File: src/rtl/ysyx_22040729_rf_wb_scheduler_if.sv
// Write-back bundle between the ALU/LSU write-back stages, decode, and the RF write port.
// Decode and the requesters drive the master side, and the scheduler sits on the slave side.
interface ysyx_22040729_rf_wb_scheduler_if #(
  parameter int AW = 5,
  parameter int DW = 64
);
  logic          alu_valid;
  logic          alu_ready;
  logic [AW-1:0] alu_waddr;
  logic [DW-1:0] alu_wdata;
  logic          lsu_valid;
  logic          lsu_ready;
  logic [AW-1:0] lsu_waddr;
  logic [DW-1:0] lsu_wdata;
  logic          iss_valid;
  logic          iss_ready;
  logic [AW-1:0] iss_rd;
  logic [AW-1:0] chk_rs1;
  logic [AW-1:0] chk_rs2;
  logic          raw_stall;
  logic          rf_wen;
  logic [AW-1:0] rf_waddr;
  logic [DW-1:0] rf_wdata;
  logic          err;

  modport master (
    output alu_valid, alu_waddr, alu_wdata,
    output lsu_valid, lsu_waddr, lsu_wdata,
    output iss_valid, iss_rd, chk_rs1, chk_rs2,
    input  alu_ready, lsu_ready, iss_ready, raw_stall,
    input  rf_wen, rf_waddr, rf_wdata, err
  );

  modport slave (
    input  alu_valid, alu_waddr, alu_wdata,
    input  lsu_valid, lsu_waddr, lsu_wdata,
    input  iss_valid, iss_rd, chk_rs1, chk_rs2,
    output alu_ready, lsu_ready, iss_ready, raw_stall,
    output rf_wen, rf_waddr, rf_wdata, err
  );
endinterface

File: src/rtl/ysyx_22040729_rf_wb_scheduler.sv
// Round-robin ALU/LSU arbiter for the single RF write port, plus a per-register
// pending-write scoreboard that decode queries for RAW/WAW stalls.
module ysyx_22040729_rf_wb_scheduler #(
  parameter  int REGI_DEPTH = 32,
  parameter  int DATA_WIDTH = 64,
  localparam int AW         = $clog2(REGI_DEPTH)
) (
  input  logic                                clk_i,
  input  logic                                rst_ni,
  ysyx_22040729_rf_wb_scheduler_if.slave      wb_io
);

  logic                  alu_gnt, lsu_gnt, any_gnt;
  logic                  prio_lsu_q, prio_lsu_d;
  logic [AW-1:0]         gnt_waddr;
  logic [DATA_WIDTH-1:0] gnt_wdata;

  logic                  rf_wen_q, rf_wen_d;
  logic [AW-1:0]         rf_waddr_q, rf_waddr_d;
  logic [DATA_WIDTH-1:0] rf_wdata_q, rf_wdata_d;

  logic [1:0]            cnt_q [REGI_DEPTH];
  logic [1:0]            cnt_d [REGI_DEPTH];
  logic                  err_q, err_d;
  logic                  iss_ready, iss_fire;

  // prio_lsu_q set means the LSU wins the next contested cycle.
  always_comb begin
    alu_gnt    = wb_io.alu_valid & (~wb_io.lsu_valid | ~prio_lsu_q);
    lsu_gnt    = wb_io.lsu_valid & (~wb_io.alu_valid |  prio_lsu_q);
    any_gnt    = alu_gnt | lsu_gnt;
    gnt_waddr  = alu_gnt ? wb_io.alu_waddr : wb_io.lsu_waddr;
    gnt_wdata  = alu_gnt ? wb_io.alu_wdata : wb_io.lsu_wdata;
    prio_lsu_d = prio_lsu_q;
    if (alu_gnt) begin
      prio_lsu_d = 1'b1;
    end else if (lsu_gnt) begin
      prio_lsu_d = 1'b0;
    end
    rf_wen_d   = any_gnt && (gnt_waddr != '0);
    rf_waddr_d = any_gnt ? gnt_waddr : rf_waddr_q;
    rf_wdata_d = any_gnt ? gnt_wdata : rf_wdata_q;
  end

  assign iss_ready = (cnt_q[wb_io.iss_rd] != 2'd3);
  assign iss_fire  = wb_io.iss_valid && iss_ready && (wb_io.iss_rd != '0);

  // A retirement and an issue to the same register cancel; retiring a zero count flags err.
  always_comb begin
    err_d = err_q;
    for (int i = 0; i < REGI_DEPTH; i++) begin
      cnt_d[i] = cnt_q[i];
      if (i == 0) begin
        cnt_d[i] = 2'd0;
      end else begin
        case ({iss_fire && (wb_io.iss_rd == AW'(i)), rf_wen_q && (rf_waddr_q == AW'(i))})
          2'b10: cnt_d[i] = cnt_q[i] + 2'd1;
          2'b01: begin
            if (cnt_q[i] == 2'd0) begin
              err_d = 1'b1;
            end else begin
              cnt_d[i] = cnt_q[i] - 2'd1;
            end
          end
          default: cnt_d[i] = cnt_q[i];
        endcase
      end
    end
  end

  always_ff @(posedge clk_i or negedge rst_ni) begin
    if (!rst_ni) begin
      prio_lsu_q <= 1'b0;
      rf_wen_q   <= 1'b0;
      rf_waddr_q <= '0;
      rf_wdata_q <= '0;
      err_q      <= 1'b0;
      for (int i = 0; i < REGI_DEPTH; i++) begin
        cnt_q[i] <= 2'd0;
      end
    end else begin
      prio_lsu_q <= prio_lsu_d;
      rf_wen_q   <= rf_wen_d;
      rf_waddr_q <= rf_waddr_d;
      rf_wdata_q <= rf_wdata_d;
      err_q      <= err_d;
      for (int i = 0; i < REGI_DEPTH; i++) begin
        cnt_q[i] <= cnt_d[i];
      end
    end
  end

  assign wb_io.alu_ready = alu_gnt;
  assign wb_io.lsu_ready = lsu_gnt;
  assign wb_io.iss_ready = iss_ready;
  assign wb_io.raw_stall = (cnt_q[wb_io.chk_rs1] != 2'd0) | (cnt_q[wb_io.chk_rs2] != 2'd0);
  assign wb_io.rf_wen    = rf_wen_q;
  assign wb_io.rf_waddr  = rf_waddr_q;
  assign wb_io.rf_wdata  = rf_wdata_q;
  assign wb_io.err       = err_q;

endmodule

File: src/flat_wrapper.sv
// flat-port wrapper written by rule: the top's interface ports become plain ports
module ysyx_22040729_rf_wb_scheduler_flat 
#(
  parameter  int REGI_DEPTH = 32,
  parameter  int DATA_WIDTH = 64,
  localparam int AW         = $clog2(REGI_DEPTH)
)
  (clk_i, rst_ni, wb_io_alu_valid, wb_io_alu_waddr, wb_io_alu_wdata, wb_io_lsu_valid, wb_io_lsu_waddr, wb_io_lsu_wdata, wb_io_iss_valid, wb_io_iss_rd, wb_io_chk_rs1, wb_io_chk_rs2, wb_io_alu_ready, wb_io_lsu_ready, wb_io_iss_ready, wb_io_raw_stall, wb_io_rf_wen, wb_io_rf_waddr, wb_io_rf_wdata, wb_io_err);
  ysyx_22040729_rf_wb_scheduler_if #(.AW(5), .DW(64)) wb_io_i ();
  input  logic clk_i;
  input  logic rst_ni;
  input wire logic [$bits(wb_io_i.alu_valid)-1:0] wb_io_alu_valid;
  input wire logic [$bits(wb_io_i.alu_waddr)-1:0] wb_io_alu_waddr;
  input wire logic [$bits(wb_io_i.alu_wdata)-1:0] wb_io_alu_wdata;
  input wire logic [$bits(wb_io_i.lsu_valid)-1:0] wb_io_lsu_valid;
  input wire logic [$bits(wb_io_i.lsu_waddr)-1:0] wb_io_lsu_waddr;
  input wire logic [$bits(wb_io_i.lsu_wdata)-1:0] wb_io_lsu_wdata;
  input wire logic [$bits(wb_io_i.iss_valid)-1:0] wb_io_iss_valid;
  input wire logic [$bits(wb_io_i.iss_rd)-1:0] wb_io_iss_rd;
  input wire logic [$bits(wb_io_i.chk_rs1)-1:0] wb_io_chk_rs1;
  input wire logic [$bits(wb_io_i.chk_rs2)-1:0] wb_io_chk_rs2;
  output wire logic [$bits(wb_io_i.alu_ready)-1:0] wb_io_alu_ready;
  output wire logic [$bits(wb_io_i.lsu_ready)-1:0] wb_io_lsu_ready;
  output wire logic [$bits(wb_io_i.iss_ready)-1:0] wb_io_iss_ready;
  output wire logic [$bits(wb_io_i.raw_stall)-1:0] wb_io_raw_stall;
  output wire logic [$bits(wb_io_i.rf_wen)-1:0] wb_io_rf_wen;
  output wire logic [$bits(wb_io_i.rf_waddr)-1:0] wb_io_rf_waddr;
  output wire logic [$bits(wb_io_i.rf_wdata)-1:0] wb_io_rf_wdata;
  output wire logic [$bits(wb_io_i.err)-1:0] wb_io_err;
  assign wb_io_i.alu_valid = wb_io_alu_valid;
  assign wb_io_i.alu_waddr = wb_io_alu_waddr;
  assign wb_io_i.alu_wdata = wb_io_alu_wdata;
  assign wb_io_i.lsu_valid = wb_io_lsu_valid;
  assign wb_io_i.lsu_waddr = wb_io_lsu_waddr;
  assign wb_io_i.lsu_wdata = wb_io_lsu_wdata;
  assign wb_io_i.iss_valid = wb_io_iss_valid;
  assign wb_io_i.iss_rd = wb_io_iss_rd;
  assign wb_io_i.chk_rs1 = wb_io_chk_rs1;
  assign wb_io_i.chk_rs2 = wb_io_chk_rs2;
  assign wb_io_alu_ready = wb_io_i.alu_ready;
  assign wb_io_lsu_ready = wb_io_i.lsu_ready;
  assign wb_io_iss_ready = wb_io_i.iss_ready;
  assign wb_io_raw_stall = wb_io_i.raw_stall;
  assign wb_io_rf_wen = wb_io_i.rf_wen;
  assign wb_io_rf_waddr = wb_io_i.rf_waddr;
  assign wb_io_rf_wdata = wb_io_i.rf_wdata;
  assign wb_io_err = wb_io_i.err;
  ysyx_22040729_rf_wb_scheduler #(.REGI_DEPTH(REGI_DEPTH), .DATA_WIDTH(DATA_WIDTH)) u_core (.clk_i(clk_i), .rst_ni(rst_ni), .wb_io(wb_io_i));
endmodule
File: config.mk
export PLATFORM = ihp-sg13g2
export DESIGN_NAME = ysyx_22040729_rf_wb_scheduler_flat
export DESIGN_NICKNAME = d
export VERILOG_FILES = /design/src/rtl/ysyx_22040729_rf_wb_scheduler_if.sv /design/src/rtl/ysyx_22040729_rf_wb_scheduler.sv /design/src/flat_wrapper.sv
export SDC_FILE = /design/constraint.sdc
export NUM_CORES = 1
export LEC_CHECK = 0
export ABC_AREA = 1
export BUFFER_PORTS_ARGS = -buffer_cell sg13g2_buf_2
export CORE_UTILIZATION = 60
export DETAILED_ROUTE_END_ITERATION = 8
export PLACE_DENSITY = 0.89
export SLEW_MARGIN = 20
export SYNTH_ARGS = -nofsm -noshare
export SYNTH_HDL_FRONTEND = slang
export SYNTH_SLANG_ARGS = --single-unit
File: constraint.sdc
create_clock -name clk_i -period 4.13 [get_ports clk_i]
set_input_delay 1.0325 -clock clk_i [delete_from_list [all_inputs] [get_ports clk_i]]
set_output_delay 1.0325 -clock clk_i [all_outputs]
set_load 0.1 [all_outputs]
# Word-level counts from Yosys, hierarchy flattened

Cells that the tools add are included.

Magnitude comparators: 3
$add $sub $neg: 62
Bitwise logic cells: 12
Reduce and logical (&&, ||, !) cells: 163
Equal/unequal tests: 156
Mux-type cells: 137

Operator list:

| operator                                             | count |
|---|---|
| equality test 5 bit (second input constant)          | 32 |
| one-hot mux 2 bit (2 select lines)                   | 31 |
| equality test 5 x 4 -> 1 bit (second input constant) | 16 |
| two-way mux 2 bit                                    | 37 |
| nonzero test 2 bit                                   | 34 |
| logical AND 1 bit                                    | 65 |
| two-way mux 1 bit                                    | 64 |
| two-way mux 64 bit                                   | 1 |
| != test 2 bit (second input constant)                | 32 |
| adder 2 x 1 -> 2 bit (second input constant)         | 31 |
| equality test 2 x 1 -> 1 bit (second input constant) | 31 |
| equality test 2 bit (second input constant)          | 31 |
| zero test 2 bit                                      | 31 |
| AND reduction 2 bit                                  | 31 |
| subtractor 2 x 1 -> 2 bit (second input constant)    | 31 |
| equality test 5 x 3 -> 1 bit (second input constant) | 8 |
| binary-select mux 2 bit (select 5 bit)               | 3 |
| equality test 5 x 2 -> 1 bit (second input constant) | 4 |
| >= comparator 6 bit (second input constant)          | 3 |
| inverter 5 -> 6 bit                                  | 3 |
| equality test 5 x 1 -> 1 bit (second input constant) | 2 |
| nonzero test 5 bit                                   | 2 |
| two-way mux 5 bit                                    | 1 |
| bitwise OR 1 bit                                     | 4 |
| other kinds (2)                                      | 5 |

Register bits: 134
Input bits: 158
Output and inout bits: 75

# Logic depth before layout (Yosys ltp)

Gate-level depths: netlist of run 1.

Word-level depth: 70
Mapped depth: 22
Gate-level depth less buffers: 20

# Least setup slack after synthesis of run 1

No wires, ideal clock.

Path type: input to output
From: in wb_io_chk_rs1[0]
To: out wb_io_raw_stall
Setup slack: 698 ps
Arrival time: 2399 ps
Stages: 8
Path buffers: 1
Cell sequence: buf_1 inv_1 nor2_1 a221oi_1 a21oi_1 a21oi_1 nor2b_1 o21ai_1

Word-level cells in the longest chain between the ends: 6

Ends and longest elaborated chain:

| item                                                 | RTL line                            | RTL |
|---|---|---|
| start: declaration                                   | flat_wrapper.sv:20                  | `input wire logic [$bits(wb_io_i.chk_rs1)-1:0] wb_io_chk_rs1;` |
| inverter 5 -> 6 bit (not written as such)            | ysyx_22040729_rf_wb_scheduler.sv:96 | `assign wb_io.raw_stall = (cnt_q[wb_io.chk_rs1] != 2'd0) \| (cnt_q[wb_io.chk_rs2] != 2'd0);` |
| binary-select mux 2 bit (select 5 bit)               | ysyx_22040729_rf_wb_scheduler.sv:96 |  |
| two-way mux 2 bit (not written as such) (2 in a row) | ysyx_22040729_rf_wb_scheduler.sv:96 |  |
| nonzero test 2 bit                                   | ysyx_22040729_rf_wb_scheduler.sv:96 |  |
| bitwise OR 1 bit                                     | ysyx_22040729_rf_wb_scheduler.sv:96 |  |
| end: declaration                                     | flat_wrapper.sv:25                  | `output wire logic [$bits(wb_io_i.raw_stall)-1:0] wb_io_raw_stall;` |

No other way between the ends. The select of a mux whose other input is x is not followed.

# Final worst setup path of run 1

From: in wb_io_iss_rd[0]
To: out wb_io_iss_ready

Word-level cells in the longest chain between the ends: 5

Ends and longest elaborated chain:

| item                                                 | RTL line                            | RTL |
|---|---|---|
| start: declaration                                   | flat_wrapper.sv:19                  | `input wire logic [$bits(wb_io_i.iss_rd)-1:0] wb_io_iss_rd;` |
| inverter 5 -> 6 bit (not written as such)            | ysyx_22040729_rf_wb_scheduler.sv:45 | `assign iss_ready = (cnt_q[wb_io.iss_rd] != 2'd3);` |
| binary-select mux 2 bit (select 5 bit)               | ysyx_22040729_rf_wb_scheduler.sv:45 |  |
| two-way mux 2 bit (not written as such) (2 in a row) | ysyx_22040729_rf_wb_scheduler.sv:45 |  |
| != test 2 bit                                        | ysyx_22040729_rf_wb_scheduler.sv:45 |  |
| end: declaration                                     | flat_wrapper.sv:24                  | `output wire logic [$bits(wb_io_i.iss_ready)-1:0] wb_io_iss_ready;` |

No other way between the ends. The select of a mux whose other input is x is not followed.

==> impl_metrics.yaml, run 1 <==
finish:
  fin_nets: 1656
  regArea_um2: 6560
  final_cell_area_um2: 19400
  area_growth_pct: 22.7
  fillers: 1103
  multiInputGateArea_um2: 8010
  finish.utilization_pct: 75.5
  antenna_cells: 0
  drive_above_1_share_pct: 24.8
cts:
  clkLatencyLatePin_ns: 0.38
  cts_sinks: 134
  hold_buffers: 0
  cts-htree-levels: 5
  clock_path_buffers: 3
  clk_pin_slew_ns: 0.02
  ctsRootBufferMaster: "buf_8"
  cts_buffers: 49
  tritoncts: "done"
  cts_setup_buffers: 0
  cts-resized-gates: 0
synthesis:
  yosys-top-cells-area: "dfrbpq_1, nand2_1, nor2_1"
  syn_nets: 1347
  syn_inst: 1189
  synth_top_area_share_pct: 41.6
  ys_ff_latch: 134
  yosys.area.top_type: "dfrbpq_1"
  synth_seq_area_share_pct: 41.6
  yosys_warnings: 1
  synthFlopType: "dfrbpq_1"
  syn_area_per_cell_um2: 13.3
  netlist_area_um2: 15800
  synth_cell_types: 32
placed_design:
  globalplace.congestion: 0.669
  dp_hpwl_um: 34700
  portBuffers: 232
  dp_slack_ns: 0.725
  placed_area_um2: 17800
critical_path:
  crit_top_cell: "nand2_2"
  worstPathRequired_ns: 3.10
  path_cells: "buf_2, buf_1, nor2_2, buf_1, nand2_1, nand2_1, nor2_1, nor2_1, nor2_2, nand2_2, nand2_2, nand2_2, nand2_2, buf_2"
  slowest_stage: "buf_1"
  cp_slowest_stage_delay_ns: 0.24
  arrival_ns: 2.37
  crit_family: "simple AND/OR/NAND/NOR gates"
  path_buf_inv: 4
  crit_fanout: 8
  startpoint_type: "input port"
  cp-end-kind: "output port"
  regToRegSetupSlack_ns: 2.06
  critical_path_class: "input port to output port"
pwr:
  p_switching_mw: 1.63
  combPwrFrac_pct: 23.4
  peakVddDrop_v: 0.00704
  p_per_area_nw_per_um2: 276
  switching_share_pct: 30.5
  p_leak_nw: 542
  seq_power_share_pct: 46.2
  power.internal_mw: 3.72
  clkPwrFrac_pct: 30.4
  p_total_mw: 5.35
detailed_routing:
  post_drt_wl_per_cell_um: 28.7
  drc: 0
  dr.pass1.iters: 5
  avgViaCountPerCell: 6.44
  wl_um: 43000
  drt_iter0_drc: 888
  vias: 9666
  ant_nets: 0
sta:
  maxSlewHeadroom_pct: 84.9
  tns_ns: 0
  fmax_ghz: 0.294
  rsz0062_at_grt: "no"
  setup_ws_ns: 0.725
  period_share_pct: 82.5
  worst_pin_slew_ns: 0.379
  finalMaxSlewViolations: 0
  final_hold_viol_count: 0
  period_minus_slack_ns: 3.41
  drv_fanout: 1
  finClkSkew_ns: 0.0191
  setup_viol: 0
global_routing:
  gr-usage-all-layers_pct: 14.5
  antenna_found_initial: 0
  grt-ovfl-total: 0
  first_global_vias: 9453
  grt_pass1_wl_um: 64700
  grt_max_degree: 17
die:
  design.portCount: 233
  fp.dieH_um: 197
  dieWidth_um: 197
  rows: 42
  tapCellCount: 0
  start_util_pct: 61.5
  die_area_um2: 38900
  core_area_um2: 25700
outcome:
  failed_checks: "max-fanout violations"
  status: "finished with violations"
run:
  drv_cap: 0
worst_hold_path:
  hp-class: "flop to flop"
==> flip-flops by register name (all words and copies together) (netlist names) <==
signal                 flops
u_core.wb_io.rf_wdata     64
u_core.wb_io.rf_waddr      5
u_core.wb_io.rf_wen        1
u_core.cnt_q              62
u_core.prio_lsu_q          1
u_core.wb_io.err           1
==> cells in the mapped netlist (5+ instances only) <==
cell type  instances
nand2_1          174
buf_1             43
a22oi_1           15
o21ai_1          137
nor2_2            40
xnor2_1           29
inv_1             90
nand3b_1           5
a21o_1             5
nor3_1            21
nor2_1           173
nand2_2           43
nor2b_1            8
a21oi_1          101
dfrbpq_1         134
buf_8              6
nand2b_1           9
nand4_1           28
or2_1             15
nand3_1           85
==> area by class of cell <==
class,count,area share (%)
inverters,97,2.85
flip-flops and latches,134,33.9
repair buffers,317,14.0
multi-input cells,899,41.3
clock inverters,6,0.169
clock buffers,49,7.76
==> power by group through the flow <==
stage / Clock [mW] / Combinational (mW) / Sequential [mW]
final: 1.63 / 1.25 / 2.47
after global routing: 1.69 / 1.34 / 2.51
after CTS: 1.63 / 1.23 / 2.47
after detailed placement: 0 / 1.22 / 2.48
after global placement: 0 / 1.19 / 2.47
after floorplan: 0 / 0.604 / 2.67
==> final timing paths <==
path                                           start                         to  depth (start not counted)
max                                  wb_io_iss_rd[0]            wb_io_iss_ready                         14
min                        u_core.wb_io.rf_wdata[35]  u_core.wb_io.rf_wdata[35]                          2
max reg2reg                         u_core.cnt_q[10]           u_core.wb_io.err                         18
min reg2reg                u_core.wb_io.rf_wdata[35]  u_core.wb_io.rf_wdata[35]                          2
max in group asynchronous                     rst_ni  u_core.wb_io.rf_wdata[44]                          5
min in group asynchronous                     rst_ni   u_core.wb_io.rf_wdata[5]                          1
==> worst min-delay path, delay by kind of cell, from the launching register on <==
| kind | cells | cell delay [ns] |
|---|---|---|
| AND/OR/NAND/NOR | 1 | 0.04 |
| flip-flops | 1 | 0.17 |
| AO/OA/AOI/OAI | 1 | 0.04 |
==> layer usage <==
metal	wire length, µm	part of all wire, %	GRT usage, %
Metal4	3990	9.3	1.08
Metal5	220	0.51	0
Metal3	19800	46	23.9
Metal2	19100	44	34.2
==> placed cells by master, fill, tap and decap left out <==
master,Yosys,routed
nor3_1,21,21
a22oi_1,15,15
nand2_1,174,174
nand4_1,28,28
inv_2,4,4
nand3_1,85,85
nand2_2,43,43
nor2_1,173,173
nand3b_1,5,5
nor2b_2,1,1
inv_4,3,3
mux2_1,3,3
a21o_1,5,5
buf_1,43,85
o21ai_1,137,137
buf_16,3,16
xnor2_1,29,29
nor2b_1,8,8
and2_1,2,2
xor2_1,2,2
inv_1,90,96
nor2_2,40,40
or2_1,15,15
buf_8,6,33
and4_1,1,1
or4_1,1,1
nand2b_1,9,9
a221oi_1,1,1
a21oi_1,101,101
dfrbpq_1,134,134
buf_2,4,232
==> stage by stage <==
step	std cells	hold slack (ns)
2_1_floorplan	1189	0.271
3_3_place_gp	1447	0.279
3_5_place_dp	1447	0.283
4_1_cts	1502	0.289
5_1_grt	1502	0.297
6_report	1502	0.287
==> cell families after synthesis <==
kind of cell,synth area share (%)
muxes,0.345
and+or+nand+nor,32.3
xor gates and xnor gates,2.85
buffers and inverters,7.73
DFF,41.6
AOI/OAI and AO/OA,15.2
Power figures use the tool's default switching activity.
==> inputs of run 2 (changes only) <==
--- a/config.mk
+++ b/config.mk
@@ -7,9 +7,9 @@
 export LEC_CHECK = 0
 export ABC_AREA = 1
 export BUFFER_PORTS_ARGS = -buffer_cell sg13g2_buf_2
-export CORE_UTILIZATION = 60
+export CORE_UTILIZATION = 56
 export DETAILED_ROUTE_END_ITERATION = 8
-export PLACE_DENSITY = 0.89
+export PLACE_DENSITY = 0.83
 export SLEW_MARGIN = 20
 export SYNTH_ARGS = -nofsm -noshare
 export SYNTH_HDL_FRONTEND = slang
==> constraint.sdc (replaced) <==
create_clock -name clk_i -period 3.35 [get_ports clk_i]
set_input_delay 0.8375 -clock clk_i [delete_from_list [all_inputs] [get_ports clk_i]]
set_output_delay 0.8375 -clock clk_i [all_outputs]
set_load 0.1 [all_outputs]
==> run 2 against run 1 <==
- the run still ends with max-fanout violations unresolved
- cell area about the same
- combinational power up 22%
- critical path depth down 1
- worst hold slack worse by 0.0021 ns
- sequential power up 23%
- critical path type unchanged
==> impl_metrics.yaml, run 2 (same netlist as run 1, synthesis figures left out) <==
pwr:
  p_leak_nw: 657
  p_per_area_nw_per_um2: 338
  peakVddDrop_v: 0.00859
sta:
  maxSlewHeadroom_pct: 87.0
  tns_ns: 0
  holdWs_ns: 0.285
  period_minus_slack_ns: 2.98
  setup_viol: 0
  drv_fanout: 1
  period_share_pct: 89.0
  finalMaxSlewViolations: 0
  finClkSkew_ns: 0.0135
  final_hold_viol_count: 0
  worst_pin_slew_ns: 0.326
  rsz0062_at_grt: "no"
  fmax_ghz: 0.335
global_routing:
  grt-ovfl-total: 0
  antenna_found_initial: 0
  first_global_vias: 9338
  grt_pass1_wl_um: 62900
  gr-usage-all-layers_pct: 13.3
  grt_max_degree: 17
critical_path:
  rr_startpoint: "u_core.cnt_q[23]"
  rr_worst_depth: 18
  regToRegSetupSlack_ns: 1.42
  crit_top_cell: "nand2_2"
  crit_start: "wb_io_iss_rd[1]"
  crit_family: "buffers and inverters"
  critical_path_class: "input port to output port"
  startpoint_type: "input port"
  arrival_ns: 2.15
  cp-endpoint: "wb_io_iss_ready"
  path_buf_inv: 4
  reg2reg_to: "u_core.wb_io.err"
  path_cells: "buf_2, buf_1, buf_1, nand3_1, nand2_2, nor2_2, nor2_2, nor2_2, nand2_1, nand2_2, nand2_2, nand2_2, buf_2"
  worstPathRequired_ns: 2.51
  slowest_stage: "buf_2"
  crit_cells: 13
  cp-end-kind: "output port"
  cp_slowest_stage_delay_ns: 0.23
  crit_fanout: 8
cts:
  ctsRootBufferMaster: "buf_8"
  cts_buffers: 49
  tritoncts: "done"
  cts-resized-gates: 0
  clock_path_buffers: 3
  clk_pin_slew_ns: 0.02
  clkLatencyLatePin_ns: 0.38
  cts_sinks: 134
  hold_buffers: 0
  cts_setup_buffers: 0
  cts-htree-levels: 5
die:
  dieWidth_um: 203
  die_area_um2: 41200
  core_area_um2: 27900
  tapCellCount: 0
  fp.dieH_um: 203
  start_util_pct: 56.7
  design.portCount: 233
  rows: 44
placed_design:
  portBuffers: 232
  dp_hpwl_um: 34300
  placed_area_um2: 17900
  dpl.cell_count: 1448
  globalplace.congestion: 0.660
finish:
  fillers: 1393
  largest_register_ffs: 64
  drive_above_1_share_pct: 24.8
  fin_nets: 1657
  stdcell_count: 1503
  area_growth_pct: 22.8
  final_cell_mix: "buf_2, nand2_1, nor2_1"
  final_cell_area_um2: 19400
  finish.utilization_pct: 69.6
  antenna_cells: 0
  layout_commonest_cell: "buf_2"
run:
  drv_cap: 0
detailed_routing:
  drt_iter0_drc: 697
  drc: 0
  ant_nets: 0
  vias: 9449
  avgViaCountPerCell: 6.29
  dr.pass1.iters: 4
  wl_um: 41900
  post_drt_wl_per_cell_um: 27.9
worst_hold_path:
  hp-class: "flop to flop"
outcome:
  failed_checks: "max-fanout violations"
  status: "finished with violations"
run 2: stage by stage:
| step | setup slack, ns | power (mW) |
|---|---|---|
| 6_report | 0.367 | 6.56 |
| 2_1_floorplan | 0.308 | 4.03 |
| 4_1_cts | 0.399 | 6.55 |
| 5_1_grt | 0.256 | 6.80 |
| 3_3_place_gp | 0.426 | 4.51 |
| 3_5_place_dp | 0.405 | 4.55 |
run 2: power by group:
group | total, mW | internal (mW) | switching, mW
Clock | 1.99 | 1.42 | 0.574
Sequential | 3.04 | 2.73 | 0.310
Combinational | 1.53 | 0.441 | 1.09
run 2: worst min-delay path by stage:
stage	cells after the start	startpoint	to	slack, ns
2_1_floorplan	2	u_core.cnt_q[21]	u_core.cnt_q[21]	0.27
3_3_place_gp	2	u_core.wb_io.rf_wdata[9]	u_core.wb_io.rf_wdata[9]	0.28
3_5_place_dp	2	u_core.wb_io.rf_wdata[58]	u_core.wb_io.rf_wdata[58]	0.28
4_1_cts	2	u_core.wb_io.rf_wdata[58]	u_core.wb_io.rf_wdata[58]	0.29
5_1_grt	2	u_core.wb_io.rf_wdata[58]	u_core.wb_io.rf_wdata[58]	0.30
6_report	2	u_core.wb_io.rf_wdata[58]	u_core.wb_io.rf_wdata[58]	0.29
run 2: layout make-up:
class	instances	area, µm²	area share, %
clock buffer	49	1500	7.76
timing repair buffer	318	2730	14.1
clock inverter	6	32.7	0.168
multi-input combinational	899	8010	41.3
sequential	134	6560	33.9
inverter	97	552	2.84
run 2: routing by layer:
layer | wire length (µm) | share of wire, % | up-vias | track usage (%)
Metal1 | - | - | 4652 | -
Metal2 | 19000 | 45 | 4357 | 30.7
Metal4 | 2940 | 7.0 | 14 | 1.01
Metal3 | 19900 | 47 | 426 | 22.5
Metal5 | 56 | 0.13 | - | 0
run 2: worst min-delay path: cells and delay by family (launching register included):
kind,cells,cell delay [ns]
AO/OA/AOI/OAI,1,0.04
flip-flops,1,0.17
AND/OR/NAND/NOR,1,0.04
==> inputs of run 3 (changes only) <==
==> constraint.sdc (replaced) <==
create_clock -name clk_i -period 2.87 [get_ports clk_i]
set_input_delay 0.7175 -clock clk_i [delete_from_list [all_inputs] [get_ports clk_i]]
set_output_delay 0.7175 -clock clk_i [all_outputs]
set_load 0.1 [all_outputs]
==> run 3 against run 2 <==
- the run still ends with max-fanout violations unresolved
- worst setup slack worse by 0.16 ns
- final cell count hardly changed
- via count is 1.3% higher
- sequential cell count stayed put
- cell area is 0.38% higher
- utilization is 0.27 points higher
- sequential share of layout area is 0.13 points lower
- die area stayed put
- global-route usage is 0.23 points higher
- count of clock-buffer cells in the layout stayed put
- wire length is 0.80% higher
- critical endpoint is now wb_io_raw_stall
==> impl_metrics.yaml, run 3 (same netlist as run 1, synthesis figures left out) <==
finish:
  fillers: 1381
  layout_commonest_cell: "buf_2"
  regArea_um2: 6560
  area_growth_pct: 23.2
  fin_nets: 1656
  multiInputGateArea_um2: 8010
  drive_above_1_share_pct: 25.1
  largest_register_ffs: 64
  final_cell_mix: "buf_2, nand2_1, nor2_1"
  stdcell_count: 1502
  antenna_cells: 0
die:
  die_area_um2: 41200
  design.portCount: 233
  tapCellCount: 0
  core_area_um2: 27900
  rows: 44
  start_util_pct: 56.7
  dieWidth_um: 203
  fp.dieH_um: 203
cts:
  clk_pin_slew_ns: 0.02
  tritoncts: "done"
  clkLatencyLatePin_ns: 0.37
  clock_path_buffers: 3
  cts_buffers: 49
  cts-resized-gates: 0
  hold_buffers: 0
  cts-htree-levels: 5
  cts_sinks: 134
  ctsRootBufferMaster: "buf_8"
  cts_setup_buffers: 0
pwr:
  p_leak_nw: 655
  p_per_area_nw_per_um2: 396
  p_total_mw: 7.70
  peakVddDrop_v: 0.00550
outcome:
  status: "finished with violations"
  failed_checks: "max-fanout violations"
detailed_routing:
  vias: 9576
  metal2Wirelength_um: 19200
  dr.pass1.iters: 5
  routed-wl-metal4_um: 2600
  wl_metal3_um: 20200
  ant_nets: 0
  post_drt_wl_per_cell_um: 28.1
  drc: 0
  avgViaCountPerCell: 6.38
  wl_um: 42200
  drt_iter0_drc: 644
sta:
  tns_ns: 0
  finClkSkew_ns: 0.0139
  period_share_pct: 92.7
  finalMaxSlewViolations: 0
  drv_fanout: 1
  worst_pin_slew_ns: 0.392
  rsz0062_at_grt: "no"
  fmax_ghz: 0.376
  period_minus_slack_ns: 2.66
  setup_viol: 0
  final_hold_viol_count: 0
  maxSlewHeadroom_pct: 84.4
critical_path:
  arrival_ns: 1.94
  worstPathRequired_ns: 2.15
  critical_path_class: "input port to output port"
  regToRegSetupSlack_ns: 1.03
  crit_top_cell: "buf_2"
  crit_family: "simple AND/OR/NAND/NOR gates"
  rr_startpoint: "u_core.cnt_q[34]"
  path_buf_inv: 3
  startpoint_type: "input port"
  slowest_stage: "nor2_1"
  cp_slowest_stage_delay_ns: 0.24
  reg2reg_to: "u_core.wb_io.err"
  path_cells: "buf_2, inv_1, nor2_1, nand2_1, and4_1, nor3_1, a21oi_1, nor2b_1, o21ai_1, buf_2"
  rr_worst_depth: 17
  crit_fanout: 7
  cp-end-kind: "output port"
worst_hold_path:
  hold_start: "u_core.wb_io.rf_wdata[0]"
  hold_depth: 2
  min_delay_worst_endpoint: "u_core.wb_io.rf_wdata[0]"
  hp-class: "flop to flop"
placed_design:
  dp_hpwl_um: 34900
  dpl.cell_count: 1447
  globalplace.congestion: 0.662
  portBuffers: 232
global_routing:
  first_global_vias: 9509
  gr-usage-all-layers_pct: 13.6
  grt-ovfl-total: 0
  grt_max_degree: 17
  antenna_found_initial: 0
  grt_pass1_wl_um: 64200
run:
  drv_cap: 0
-- run 3: cell types whose count changed in the layout (fill, tap and decap cells not counted), sizes merged --
cell / delta
buf: -1
-- run 3: per-stage QoR --
stage               worst slack (ns)  hold slack, ns  cell area (µm²)  utilization (%)
floorplan                     0.0684           0.271            15800                -
global placement               0.219           0.278            17900             64.3
detailed placement             0.170           0.283            17900             64.3
CTS                            0.240           0.289            19500             69.9
global route                   0.104           0.298            19500             69.9
finish                         0.208           0.287            19500             69.9
-- run 3: per-layer routing --
| layer | up-vias | share of wire, % | track usage, % |
|---|---|---|---|
| Metal5 | - | 0.42 | 0.0253 |
| Metal4 | 17 | 6.2 | 0.390 |
| Metal3 | 448 | 48 | 23.0 |
| Metal2 | 4447 | 45 | 31.7 |
| Metal1 | 4664 | - | - |
-- run 3: how the worst max path moves through the flow --
| stage | startpoint | to | cells past startpoint |
|---|---|---|---|
| after floorplan | wb_io_chk_rs1[0] | wb_io_raw_stall | 8 |
| after global placement | wb_io_iss_rd[0] | u_core.wb_io.err | 20 |
| after detailed placement | wb_io_iss_rd[0] | u_core.wb_io.err | 20 |
| after CTS | wb_io_iss_rd[0] | wb_io_iss_ready | 13 |
| after global routing | wb_io_iss_rd[0] | wb_io_iss_ready | 13 |
| final | wb_io_chk_rs1[0] | wb_io_raw_stall | 10 |
-- run 3: power breakdown --
part / switching (mW) / internal, mW / total (mW)
sequential: 0.358 / 3.18 / 3.54
combinational: 1.29 / 0.528 / 1.82
clock: 0.680 / 1.66 / 2.34
-- run 3: worst min-delay path, delay by kind of cell, from the launching register on --
family	cells	cell delay [ns]
flops	1	0.17
simple gates	1	0.04
compound gates	1	0.04
-- run 3: final cells by class --
type / instances / share of cell area [%]
Timing Repair Buffer: 317 / 14.4
Sequential cell: 134 / 33.7
Multi-Input combinational cell: 899 / 41.1
Clock buffer: 49 / 7.73
Clock inverter: 6 / 0.168
Inverter: 97 / 2.83
